### config.mk
export PLATFORM = ihp-sg13g2
export DESIGN_NAME = fifo_rd_master_flat
export DESIGN_NICKNAME = d
export VERILOG_FILES = /design/src/rtl/fifo_rd_master_if.sv /design/src/rtl/fifo_rd_master.sv /design/src/flat_wrapper.sv
export SDC_FILE = /design/constraint.sdc
export NUM_CORES = 1
export LEC_CHECK = 0
export BUFFER_PORTS_ARGS = -buffer_cell sg13g2_buf_1
export CORE_MARGIN = 20
export CORE_UTILIZATION = 56
export DETAILED_ROUTE_END_ITERATION = 10
export PLACE_DENSITY = 0.81
export SLEW_MARGIN = 20
export SYNTH_ARGS = -nofsm -noshare
export SYNTH_HDL_FRONTEND = slang
export SYNTH_SLANG_ARGS = --single-unit
### constraint.sdc
create_clock -name clk -period 0.9 [get_ports clk]
set_input_delay 0.045 -clock clk [delete_from_list [all_inputs] [get_ports clk]]
set_output_delay 0.045 -clock clk [all_outputs]
set_load 0.05 [all_outputs]
### src/rtl/fifo_rd_master_if.sv
// Handshake bundle for fifo_rd_master: the FIFO read port plus the
// downstream valid/ready stream. master = the read master, slave = the
// FIFO side together with the stream consumer.
interface fifo_rd_master_if #(
    parameter int FIFO_WIDTH = 16
);
    logic                  fifo_empty;
    logic [FIFO_WIDTH-1:0] fifo_data_out;
    logic                  fifo_underflow;
    logic                  fifo_rd_en;
    logic                  m_valid;
    logic                  m_ready;
    logic [FIFO_WIDTH-1:0] m_data;

    modport master (
        input  fifo_empty,
        input  fifo_data_out,
        input  fifo_underflow,
        input  m_ready,
        output fifo_rd_en,
        output m_valid,
        output m_data
    );

    modport slave (
        output fifo_empty,
        output fifo_data_out,
        output fifo_underflow,
        output m_ready,
        input  fifo_rd_en,
        input  m_valid,
        input  m_data
    );
endinterface

### src/rtl/fifo_rd_master.sv
// fifo_rd_master: drains a synchronous FIFO (1-cycle registered read
// latency) into a valid/ready stream. A small circular buffer absorbs the
// read latency, so the block sustains one word per cycle and never drops a
// word when m_ready falls.
// Optional feature macro: FIFO_RD_STATS_EN adds the rd_count delivery
// counter and the sticky err_underflow flag; the datapath is identical
// either way.
module fifo_rd_master #(
    parameter int FIFO_WIDTH = 16,
    parameter int BUF_DEPTH  = 2,
    parameter int CNT_WIDTH  = 16
) (
    input  logic                 clk,
    input  logic                 rst,
    fifo_rd_master_if.master     bus
`ifdef FIFO_RD_STATS_EN
    ,
    output logic [CNT_WIDTH-1:0] rd_count,
    output logic                 err_underflow
`endif
);

    localparam int CW = $clog2(BUF_DEPTH + 1);
    localparam int IW = (BUF_DEPTH > 1) ? $clog2(BUF_DEPTH) : 1;
    localparam logic [CW:0]   DEPTH_W  = (CW + 1)'(BUF_DEPTH);
    localparam logic [IW-1:0] LAST_IDX = IW'(BUF_DEPTH - 1);

    logic [CW-1:0]         buf_count;
    logic                  inflight;
    logic [IW-1:0]         wr_idx;
    logic [IW-1:0]         rd_idx;
    logic [FIFO_WIDTH-1:0] buf_mem [BUF_DEPTH];

    logic                  pop;
    logic                  push;
    logic                  rd_en;
    logic [CW:0]           occ_after;

    // Handshake decode and read request. A read is issued only if the word
    // it returns is guaranteed a slot, counting the one already in flight
    // and the slot freed by this cycle's pop.
    always_comb begin
        pop       = (buf_count != '0) & bus.m_ready;
        push      = inflight & ~bus.fifo_underflow;
        occ_after = {1'b0, buf_count} + {{CW{1'b0}}, inflight} - {{CW{1'b0}}, pop};
        rd_en     = ~rst & ~bus.fifo_empty & (occ_after < DEPTH_W);
    end

    assign bus.fifo_rd_en = rd_en;
    assign bus.m_valid    = (buf_count != '0);
    assign bus.m_data     = buf_mem[rd_idx];

    // Buffer state: capture the returning FIFO word, advance indices, track
    // occupancy. Reset clears the storage so m_data reads back as zero.
    always_ff @(posedge clk) begin
        if (rst) begin
            buf_count <= '0;
            inflight  <= 1'b0;
            wr_idx    <= '0;
            rd_idx    <= '0;
            for (int i = 0; i < BUF_DEPTH; i++) begin
                buf_mem[i] <= '0;
            end
        end else begin
            inflight <= rd_en;
            if (push) begin
                buf_mem[wr_idx] <= bus.fifo_data_out;
                wr_idx          <= (wr_idx == LAST_IDX) ? '0 : wr_idx + IW'(1);
            end
            if (pop) begin
                rd_idx <= (rd_idx == LAST_IDX) ? '0 : rd_idx + IW'(1);
            end
            case ({push, pop})
                2'b10:   buf_count <= buf_count + CW'(1);
                2'b01:   buf_count <= buf_count - CW'(1);
                default: buf_count <= buf_count;
            endcase
        end
    end

`ifdef FIFO_RD_STATS_EN
    // Delivery counter (wraps naturally) and sticky underflow flag; a word
    // lost to underflow is reported here since the datapath silently drops it.
    always_ff @(posedge clk) begin
        if (rst) begin
            rd_count      <= '0;
            err_underflow <= 1'b0;
        end else begin
            if (pop) begin
                rd_count <= rd_count + CNT_WIDTH'(1);
            end
            if (inflight & bus.fifo_underflow) begin
                err_underflow <= 1'b1;
            end
        end
    end
`endif

endmodule
### src/flat_wrapper.sv
// flat-port wrapper written by rule: the top's interface ports become plain ports
module fifo_rd_master_flat 
#(
    parameter int FIFO_WIDTH = 16,
    parameter int BUF_DEPTH  = 2,
    parameter int CNT_WIDTH  = 16
)
  (clk, rst, bus_fifo_empty, bus_fifo_data_out, bus_fifo_underflow, bus_m_ready, bus_fifo_rd_en, bus_m_valid, bus_m_data);
  fifo_rd_master_if #(.FIFO_WIDTH(FIFO_WIDTH)) bus_i ();
  input  logic clk;
  input  logic rst;
  input wire logic [$bits(bus_i.fifo_empty)-1:0] bus_fifo_empty;
  input wire logic [$bits(bus_i.fifo_data_out)-1:0] bus_fifo_data_out;
  input wire logic [$bits(bus_i.fifo_underflow)-1:0] bus_fifo_underflow;
  input wire logic [$bits(bus_i.m_ready)-1:0] bus_m_ready;
  output wire logic [$bits(bus_i.fifo_rd_en)-1:0] bus_fifo_rd_en;
  output wire logic [$bits(bus_i.m_valid)-1:0] bus_m_valid;
  output wire logic [$bits(bus_i.m_data)-1:0] bus_m_data;
  assign bus_i.fifo_empty = bus_fifo_empty;
  assign bus_i.fifo_data_out = bus_fifo_data_out;
  assign bus_i.fifo_underflow = bus_fifo_underflow;
  assign bus_i.m_ready = bus_m_ready;
  assign bus_fifo_rd_en = bus_i.fifo_rd_en;
  assign bus_m_valid = bus_i.m_valid;
  assign bus_m_data = bus_i.m_data;
  fifo_rd_master #(.FIFO_WIDTH(FIFO_WIDTH), .BUF_DEPTH(BUF_DEPTH), .CNT_WIDTH(CNT_WIDTH)) u_core (.clk(clk), .rst(rst), .bus(bus_i));
endmodule
==> impl_metrics.csv, run 1 <==
group,metric,value,unit
run,max_cap_viol_count,0,
clock_tree,cts_tree,"built",
yosys,yosysMostFrequentCell,"sg13g2_dfrbpq_1",
yosys,yosys_warnings,1,
yosys,synthesized_area_divided_by_synthesized_cell_count,19.0,um^2
pwr,p_per_area,712,nW/um^2
detailed_routing,routed_via_density,5.38,
finish,n_fill_cell,244,
finish,post-route-util,78.6,%
worst_setup_path,reg2reg_slack,0.05,ns
yosys,synth_seq_area_share,49.6,%
outcome,run_status,"complete, no violations",
detailed_routing,wire_length_on_metal2,3860,um
place,placed_cells,282,
worst_setup_path,crit_type,"flip-flop to primary output",
finish,area_growth,29.3,%
worst_setup_path,worstRegToRegCells,5,
global_routing,largest_net_degree_at_the_start_of_global_routing,9,
timing,max_clock_freq,1.14,GHz
yosys,synth.distinct_cells,25,
global_routing,grt.total_usage,6.50,%
detailed_routing,dr_wl_metal4,43,um
worst_setup_path,critPathArrivalTime,0.83,ns
detailed_routing,drt_pass1_iterations,4,
timing,final.setup.worst_slack,0.0214,ns
timing,max_slew_headroom_at_the_worst_pin,93.6,%
clock_tree,cts-root-buf,"sg13g2_buf_4",
worst_setup_path,worstPathMaxFanout,8,
floorplanning,core.rowCount,20,
place,portBuffers,38,
pwr,ir_worst_vdd,4.70,mV
timing,final_total_negative_setup_slack,0,ns
yosys,syn_inst,198,
clock_tree,ctsLongestPathBuffers,2,
detailed_routing,drt_iter0_drc,93,
global_routing,grt_first_pass_wirelength,10500,um
worst_setup_path,timing.critical_path.to_type,"primary output",
place,place_area,4440,um^2
clock_tree,clock_tree_sinks,38,
yosys,synth_commonest_cells,"sg13g2_dfrbpq_1, sg13g2_a21oi_1, sg13g2_nand3b_1, sg13g2_o21ai_1",
floorplanning,core-area,6170,um^2
yosys,dominant_register_cell_in_the_synthesized_netlist,"sg13g2_dfrbpq_1",
timing,drv_slew,0,
worst_setup_path,cp_data_required_time,0.85,ns
yosys,top_cell_type_by_total_area_after_synthesis,"sg13g2_dfrbpq_1",
floorplanning,tap_cells,0,
timing,worst_clock_skew,0.00424,ns
detailed_routing,wl_per_cell,21.3,um
timing,post-route-min-period,0.879,ns
floorplanning,io_pins,39,
timing,final-setup-viol-count,0,
worst_hold_path,min-delay-path-class,"primary input to flip-flop",
finish,layout-drive-gt1-share,16.1,%
floorplanning,die_height,122,um
detailed_routing,wirelength,6490,um
global_routing,globalRouteOverflowTotal,0,
worst_hold_path,holdPathStages,3,
pwr,post_layout_total_power,3.45,mW
place,gpl.final_weighted_congestion,0.490,
pwr,cellLeakagePower,122,nW
finish,finalNonFillerCells,304,
global_routing,grt_pass1_vias,1740,
detailed_routing,drc,0,
detailed_routing,vias,1637,
floorplanning,initial_cell_density_of_the_core,60.8,%
timing,tightestPinTransition,0.162,ns
clock_tree,clk_pin_slew_worst_paths,0.04,ns
floorplanning,chipWidth,122,um
place,pre_cts_ws,0.00872,ns
yosys,synth_largest_type_area_fraction,49.6,%
timing,max_fanout_violation_count,0,
worst_setup_path,worst_setup_path_start_kind,"flip-flop",
yosys,synth.top_cells.by_area,"sg13g2_dfrbpq_1, sg13g2_a21oi_1, sg13g2_mux2_1",
clock_tree,clock_latency,0.22,ns
finish,layout.nets,325,
yosys,synth_seq_cells,38,
clock_tree,numCtsBuffers,9,
yosys,synth_area,3750,um^2
floorplanning,floorplan.die_area,14800,um^2
finish,finish.instance_area,4850,um^2
timing,finalCritPeriodShare,97.6,%
timing,holdWs,0.0129,ns
finish,antennaDiodeCount,0,
place,hpwlAfterDp,4960,um
detailed_routing,metal3_wirelength,2590,um
timing,final_hold_viol_count,0,
timing,grt_setup_unrepaired,"yes",
detailed_routing,drtAntennaViolNets,0,
clock_tree,cts-htree-levels,3,
global_routing,antenna_violations_before_repair,0,
cell usage in the layout, fill, tap and decap left out, drive strengths merged:
cell type,n
mux2,16
xnor2,1
o21ai,18
nand2b,4
nand3,16
nand2,16
a21oi,36
and4,1
nor3,1
inv,3
xor2,1
dfrbpq,38
tiehi,38
or2,2
a21o,2
nor2,3
nand3b,18
nor2b,1
buf,80
and3,1
dlygate4sd3,7
nor4,1
kinds of logic after synthesis:
kind of cell    after synthesis  share of synthesized area (%)
mux                          16                           7.74
other cells                   1                          0.193
buf+inv                      21                           11.0
flops                        38                           49.6
compound gates               56                           13.7
simple gates                 64                           17.0
xor+xnor                      2                          0.774
critical path, cell delays in order (launching register included):
cell and delay [ns]:
sg13g2_dfrbpq_2 0.22, sg13g2_buf_8 0.10, sg13g2_mux2_1 0.18, sg13g2_buf_8 0.10
routing by layer:
| metal | up-vias | GRT usage [%] | part of all wire, % |
|---|---|---|---|
| Metal4 | 0 | 0 | 0.66 |
| Metal1 | 902 | - | - |
| Metal2 | 723 | 16.7 | 59 |
| Metal5 | - | 0 | 0 |
| Metal3 | 12 | 10.1 | 40 |
area by class of cell:
class,count,area (um^2),area share [%]
Timing Repair Buffer,78,1090,22.4
Clock inverter,2,10.9,0.224
Clock buffer,9,131,2.69
Inverter,1,5.44,0.112
Sequential cell,38,1870,38.5
Tie cell,38,276,5.69
Multi-Input combinational cell,138,1480,30.5
worst paths after layout:
path / from / endpoint
setup / recovery: flip-flop / bus_m_data[1]
hold / removal: bus_fifo_data_out[9] / u_core.buf_mem[1][9]
setup reg to reg: u_core.inflight / u_core.buf_mem[0][13]
hold reg to reg: u_core.buf_mem[1][6] / u_core.buf_mem[1][6]
sequential cells by signal, indices dropped and copies added, names as in the netlist, named ones only:
signal,cells
u_core.inflight,1
u_core.buf_mem,32
u_core.wr_idx,1
u_core.rd_idx,1
u_core.buf_count,2
where the power goes:
group          internal (mW)  switching [mW]
Combinational          0.178           0.181
Clock                  0.373           0.378
Sequential              2.33          0.0155
repair_timing:
item	in CTS	in global routing
endpoints found under the hold margin	3	4
hold buffers	3	4
setup buffers	1	3
gates cloned	0	0
pin swaps	0	7
resized for setup	5	15
setup endpoints to repair	16	44
Power figures use the tool's default switching activity.
==> run 2, diff against run 1 <==
--- a/config.mk
+++ b/config.mk
@@ -7,9 +7,11 @@
 export LEC_CHECK = 0
 export BUFFER_PORTS_ARGS = -buffer_cell sg13g2_buf_1
 export CORE_MARGIN = 20
-export CORE_UTILIZATION = 56
+export CORE_UTILIZATION = 57
+export CTS_BUF_LIST = sg13g2_buf_8
 export DETAILED_ROUTE_END_ITERATION = 10
-export PLACE_DENSITY = 0.81
+export PLACE_DENSITY = 0.82
+export SETUP_SLACK_MARGIN = 0.15
 export SLEW_MARGIN = 20
 export SYNTH_ARGS = -nofsm -noshare
 export SYNTH_HDL_FRONTEND = slang
==> constraint.sdc (replaced) <==
create_clock -name clk -period 0.95 [get_ports clk]
set_input_delay 0.0475 -clock clk [delete_from_list [all_inputs] [get_ports clk]]
set_output_delay 0.0475 -clock clk [all_outputs]
set_load 0.05 [all_outputs]
==> impl_metrics.csv, run 2 (synthesis gave the netlist of run 1 again) <==
group,metric,value,unit
outcome,run_status,"complete, no violations",
floorplanning,die_height,121,um
finish,area_growth,35.4,%
timing,max_clock_freq,1.08,GHz
finish,final_common_cell,"sg13g2_buf_1",
global_routing,grt_first_pass_wirelength,11500,um
worst_setup_path,cp_data_required_time,0.99,ns
global_routing,antenna_violations_before_repair,0,
worst_setup_path,timing.critical_path.to_type,"flip-flop",
timing,max_slew_headroom_at_the_worst_pin,92.0,%
worst_setup_path,crit_type,"flip-flop to flip-flop",
clock_tree,clk_pin_slew_worst_paths,0.03,ns
detailed_routing,dr_wl_metal4,497,um
place,gpl.final_weighted_congestion,0.483,
worst_hold_path,min-delay-path-class,"primary input to flip-flop",
floorplanning,io_pins,39,
detailed_routing,wire_length_on_metal2,4840,um
finish,layout.nets,330,
clock_tree,ctsLongestPathBuffers,2,
timing,final_hold_viol_count,0,
detailed_routing,metal3_wirelength,3430,um
worst_setup_path,worstRegToRegCells,6,
floorplanning,chipWidth,121,um
worst_setup_path,critical_path_cell_count,6,
worst_setup_path,crit_slowest_cell,"sg13g2_dfrbpq_2",
detailed_routing,drc,0,
timing,drv_slew,0,
timing,final-setup-viol-count,0,
worst_setup_path,worst_setup_path_start_kind,"flip-flop",
detailed_routing,vias,1906,
clock_tree,cts_tree,"built",
global_routing,grt.total_usage,7.34,%
worst_hold_path,holdPathStages,3,
timing,grt_setup_unrepaired,"yes",
detailed_routing,wl_per_cell,28.4,um
floorplanning,initial_cell_density_of_the_core,61.5,%
timing,post-route-min-period,0.926,ns
finish,antennaDiodeCount,0,
floorplanning,tap_cells,0,
global_routing,largest_net_degree_at_the_start_of_global_routing,9,
floorplanning,core-area,6100,um^2
detailed_routing,drt_pass1_iterations,4,
pwr,ir_worst_vdd,5.54,mV
worst_setup_path,timing.critical_path.mode_cell,"sg13g2_buf_8",
pwr,p_per_area,734,nW/um^2
worst_setup_path,critPathArrivalTime,0.96,ns
clock_tree,numCtsBuffers,9,
timing,finalCritPeriodShare,97.4,%
finish,n_fill_cell,209,
global_routing,globalRouteOverflowTotal,0,
timing,max_fanout_violation_count,0,
detailed_routing,drtAntennaViolNets,0,
clock_tree,count_of_hold_buffers_inserted_by_post_cts_repair,0,
clock_tree,clock_latency,0.17,ns
finish,largest_reg_flops,32,
place,hpwlAfterDp,5280,um
pwr,post_layout_total_power,3.73,mW
floorplanning,core.rowCount,20,
floorplanning,floorplan.die_area,14700,um^2
detailed_routing,wirelength,8770,um
finish,most-common-layout-cells,"sg13g2_buf_1, sg13g2_tiehi, sg13g2_dfrbpq_1",
worst_setup_path,worstPathMaxFanout,8,
finish,layout-drive-gt1-share,24.6,%
global_routing,grt_pass1_vias,1764,
worst_setup_path,path_delay_family,"buffers and inverters",
pwr,cellLeakagePower,112,nW
worst_setup_path,path_buf_inv,3,
timing,worst_clock_skew,0.00239,ns
place,portBuffers,38,
finish,reg.largest.list,"u_core.buf_mem: 32 flops, u_core.buf_count: 2 flops",
clock_tree,cts-root-buf,"sg13g2_buf_8",
clock_tree,cts-htree-levels,3,
worst_setup_path,timing.critical_path.slowest_cell_delay,0.20,ns
timing,tightestPinTransition,0.201,ns
timing,holdWs,0.0724,ns
worst_setup_path,crit_chain,"nor2b_2 > buf_8 > buf_8 > buf_16 > nand3b_1 > a21oi_1",
clock_tree,clock_tree_sinks,38,
run,max_cap_viol_count,0,
detailed_routing,drt_iter0_drc,120,
detailed_routing,routed_via_density,6.17,
timing,final_total_negative_setup_slack,0,ns
finish,largest_register,"u_core.buf_mem",
run 2: layout make-up:
class                   count  area, um^2  area share, %
clock buffers               9         212           4.18
clock inverters             2        10.9          0.214
inverters                   1        5.44          0.107
multi-input cells         138        1550           30.6
flip-flops and latches     38        1870           36.7
tie cells                  38         276           5.43
repair buffers             83        1160           22.8
run 2: path summary, 6_finish.rpt:
check	from	endpoint	slack, ns
worst max-delay path	u_core.inflight	u_core.buf_mem[0][6]	0.02
worst min-delay path	bus_fifo_data_out[9]	u_core.buf_mem[1][9]	0.07
worst max register to register	u_core.inflight	u_core.buf_mem[0][6]	0.02
worst min register to register	u_core.buf_mem[1][10]	u_core.buf_mem[1][10]	0.30
run 2: stage by stage:
stage | instance area, um^2 | cells | setup WS, ns | util (%)
2_1_floorplan | 4020 | 235 | 0.183 | -
3_3_place_gp | 4280 | 280 | 0.0989 | 70.2
3_5_place_dp | 4290 | 282 | -0.136 | 70.4
4_1_cts | 4810 | 298 | 0.0772 | 78.9
5_1_grt | 5080 | 309 | -0.0536 | 83.4
6_report | 5080 | 309 | 0.0242 | 83.4
run 2: worst register-to-register path, stage by stage, from the launching register on:
cell and delay [ns]:
sg13g2_dfrbpq_2 0.20, sg13g2_nor2b_2 0.13, sg13g2_buf_8 0.11, sg13g2_buf_8 0.08, sg13g2_buf_16 0.07, sg13g2_nand3b_1 0.10
sg13g2_a21oi_1 0.11
run 2: power by group:
group          internal, mW  switching (mW)  total, mW
combinational         0.168           0.195      0.363
sequential             2.21          0.0159       2.23
clock                 0.701           0.440       1.14
run 2: metal layers:
layer   GRT usage (%)  part of all wire [%]  up-vias
Metal5              0                     0        -
Metal4              0                   5.7        2
Metal3           10.9                    39       92
Metal2           19.5                    55      900
Metal1              -                     -      912
run 2: what timing repair did:
item / 4_1_cts / 5_1_grt
setup buffers: 5 / 11
gates cloned: 0 / 0
resized for setup: 46 / 32
endpoints found under the hold margin: 0 / 0
pin swaps: 22 / 21
setup endpoints to repair: 51 / 49
==> run 3, diff against run 2 <==
--- a/config.mk
+++ b/config.mk
@@ -7,10 +7,10 @@
 export LEC_CHECK = 0
 export BUFFER_PORTS_ARGS = -buffer_cell sg13g2_buf_1
 export CORE_MARGIN = 20
-export CORE_UTILIZATION = 57
+export CORE_UTILIZATION = 30
 export CTS_BUF_LIST = sg13g2_buf_8
 export DETAILED_ROUTE_END_ITERATION = 10
-export PLACE_DENSITY = 0.82
+export PLACE_DENSITY_LB_ADDON = 0.3
 export SETUP_SLACK_MARGIN = 0.15
 export SLEW_MARGIN = 20
 export SYNTH_ARGS = -nofsm -noshare
==> impl_metrics.csv, run 3 (synthesis gave the netlist of run 1 again) <==
group,metric,value,unit
timing,tightestPinTransition,0.178,ns
clock_tree,cts_tree,"built",
clock_tree,ctsLongestPathBuffers,2,
detailed_routing,routed_via_density,5.25,
floorplanning,core.rowCount,28,
finish,largest_register,"u_core.buf_mem",
finish,seqCellArea,1870,um^2
finish,layout-drive-gt1-share,20.7,%
global_routing,grt_first_pass_wirelength,10600,um
detailed_routing,vias,1600,
finish,most-common-layout-cells,"sg13g2_tiehi, sg13g2_buf_1, sg13g2_buf_8, sg13g2_dfrbpq_1, sg13g2_a21oi_1",
worst_hold_path,hp-start,"bus_fifo_data_out[3]",
floorplanning,io_pins,39,
worst_setup_path,critPathArrivalTime,0.81,ns
worst_setup_path,worst_setup_path_start_kind,"flip-flop",
finish,reg.largest.list,"u_core.buf_mem: 32 flops, u_core.buf_count: 2 flops",
timing,max_clock_freq,1.17,GHz
clock_tree,numCtsBuffers,9,
floorplanning,initial_cell_density_of_the_core,31.8,%
worst_setup_path,worstPathMaxFanout,8,
timing,worst_clock_skew,0.00225,ns
detailed_routing,drt_pass1_iterations,4,
timing,max_slew_headroom_at_the_worst_pin,92.9,%
floorplanning,floorplan.die_area,23100,um^2
worst_hold_path,min-delay-path-class,"primary input to flip-flop",
finish,final_common_cell,"sg13g2_tiehi",
clock_tree,cts-root-buf,"sg13g2_buf_8",
clock_tree,cts-htree-levels,3,
place,gpl.final_weighted_congestion,0.498,
run,max_cap_viol_count,0,
clock_tree,clk_pin_slew_worst_paths,0.03,ns
timing,holdWs,0.0596,ns
outcome,run_status,"complete, no violations",
timing,drv_slew,0,
finish,largest_reg_flops,32,
pwr,cellLeakagePower,452,nW
detailed_routing,drtAntennaViolNets,0,
timing,grt_setup_unrepaired,"yes",
floorplanning,chipWidth,152,um
place,hpwlAfterDp,5160,um
pwr,ir_worst_vdd,6.89,mV
global_routing,grt.total_usage,4.17,%
timing,max_fanout_violation_count,0,
worst_setup_path,timing.critical_path.to_type,"primary output",
finish,area_growth,35.2,%
timing,finalCritPeriodShare,90.2,%
global_routing,globalRouteOverflowTotal,0,
floorplanning,tap_cells,0,
clock_tree,clock_tree_sinks,38,
pwr,p_per_area,732,nW/um^2
timing,final-setup-viol-count,0,
detailed_routing,wirelength,6890,um
finish,antennaDiodeCount,0,
global_routing,grt_pass1_vias,1701,
clock_tree,clock_latency,0.17,ns
timing,post-route-min-period,0.857,ns
finish,n_fill_cell,746,
worst_setup_path,crit_type,"flip-flop to primary output",
floorplanning,die_height,152,um
finish,layout.nets,326,
detailed_routing,drt_iter0_drc,78,
global_routing,largest_net_degree_at_the_start_of_global_routing,9,
global_routing,antenna_violations_before_repair,0,
detailed_routing,drc,0,
finish,multiInputGateArea,1500,um^2
detailed_routing,wl_per_cell,22.6,um
timing,final_hold_viol_count,0,
worst_setup_path,cp_data_required_time,0.90,ns
clock_tree,count_of_hold_buffers_inserted_by_post_cts_repair,0,
worst_setup_path,worstReg2RegStart,"u_core.inflight",
place,portBuffers,38,
timing,final_total_negative_setup_slack,0,ns
floorplanning,core-area,11800,um^2
run 3: power by group:
part	internal, mW	switching (mW)
clock network	0.700	0.421
registers	2.21	0.0141
logic	0.187	0.177
run 3: final timing paths:
path                               end  slack (ns)  depth (start not counted)
setup / recovery         bus_m_data[0]        0.09                          3
hold / removal    u_core.buf_mem[1][3]        0.06                          3
hold reg to reg   u_core.buf_mem[1][9]        0.29                          2
setup reg to reg   u_core.buf_count[1]        0.10                          5
run 3: final cells by class:
type | instances | area share, %
Clock buffer | 9 | 4.19
Clock inverter | 2 | 0.215
Inverter | 1 | 0.107
Multi-Input combinational cell | 138 | 29.6
Sequential cell | 38 | 36.8
Tie cell | 38 | 5.44
Timing Repair Buffer | 79 | 23.6
run 3: routing by layer:
metal	wire length (um)	share of wire (%)	global-route usage, %
Metal5	0	0	0
Metal4	50	0.73	0
Metal3	3110	45	7.06
Metal2	3730	54	9.95
run 3: metrics by stage:
step | power, mW | worst slack [ns] | area [um^2] | util [%] | cells
floorplan | 2.46 | 0.183 | 4020 | - | 235
global placement | 2.55 | 0.113 | 4460 | 37.9 | 282
detailed placement | 2.55 | 0.0399 | 4470 | 37.9 | 283
CTS | 3.70 | 0.0780 | 4780 | 40.5 | 297
global route | 3.83 | 0.0473 | 5070 | 43.0 | 305
finish | 3.71 | 0.0933 | 5070 | 43.0 | 305
run 3: timing repair:
action / CTS / global route
gates cloned: 0 / 0
resized for setup: 15 / 27
pin swaps: 0 / 19
setup buffers: 3 / 8
setup endpoints to repair: 50 / 47
run 3: worst max-delay path: stages (launching register included):
cell and delay, ns:
sg13g2_dfrbpq_2 0.23, sg13g2_buf_8 0.12, sg13g2_mux2_1 0.19, sg13g2_buf_8 0.10
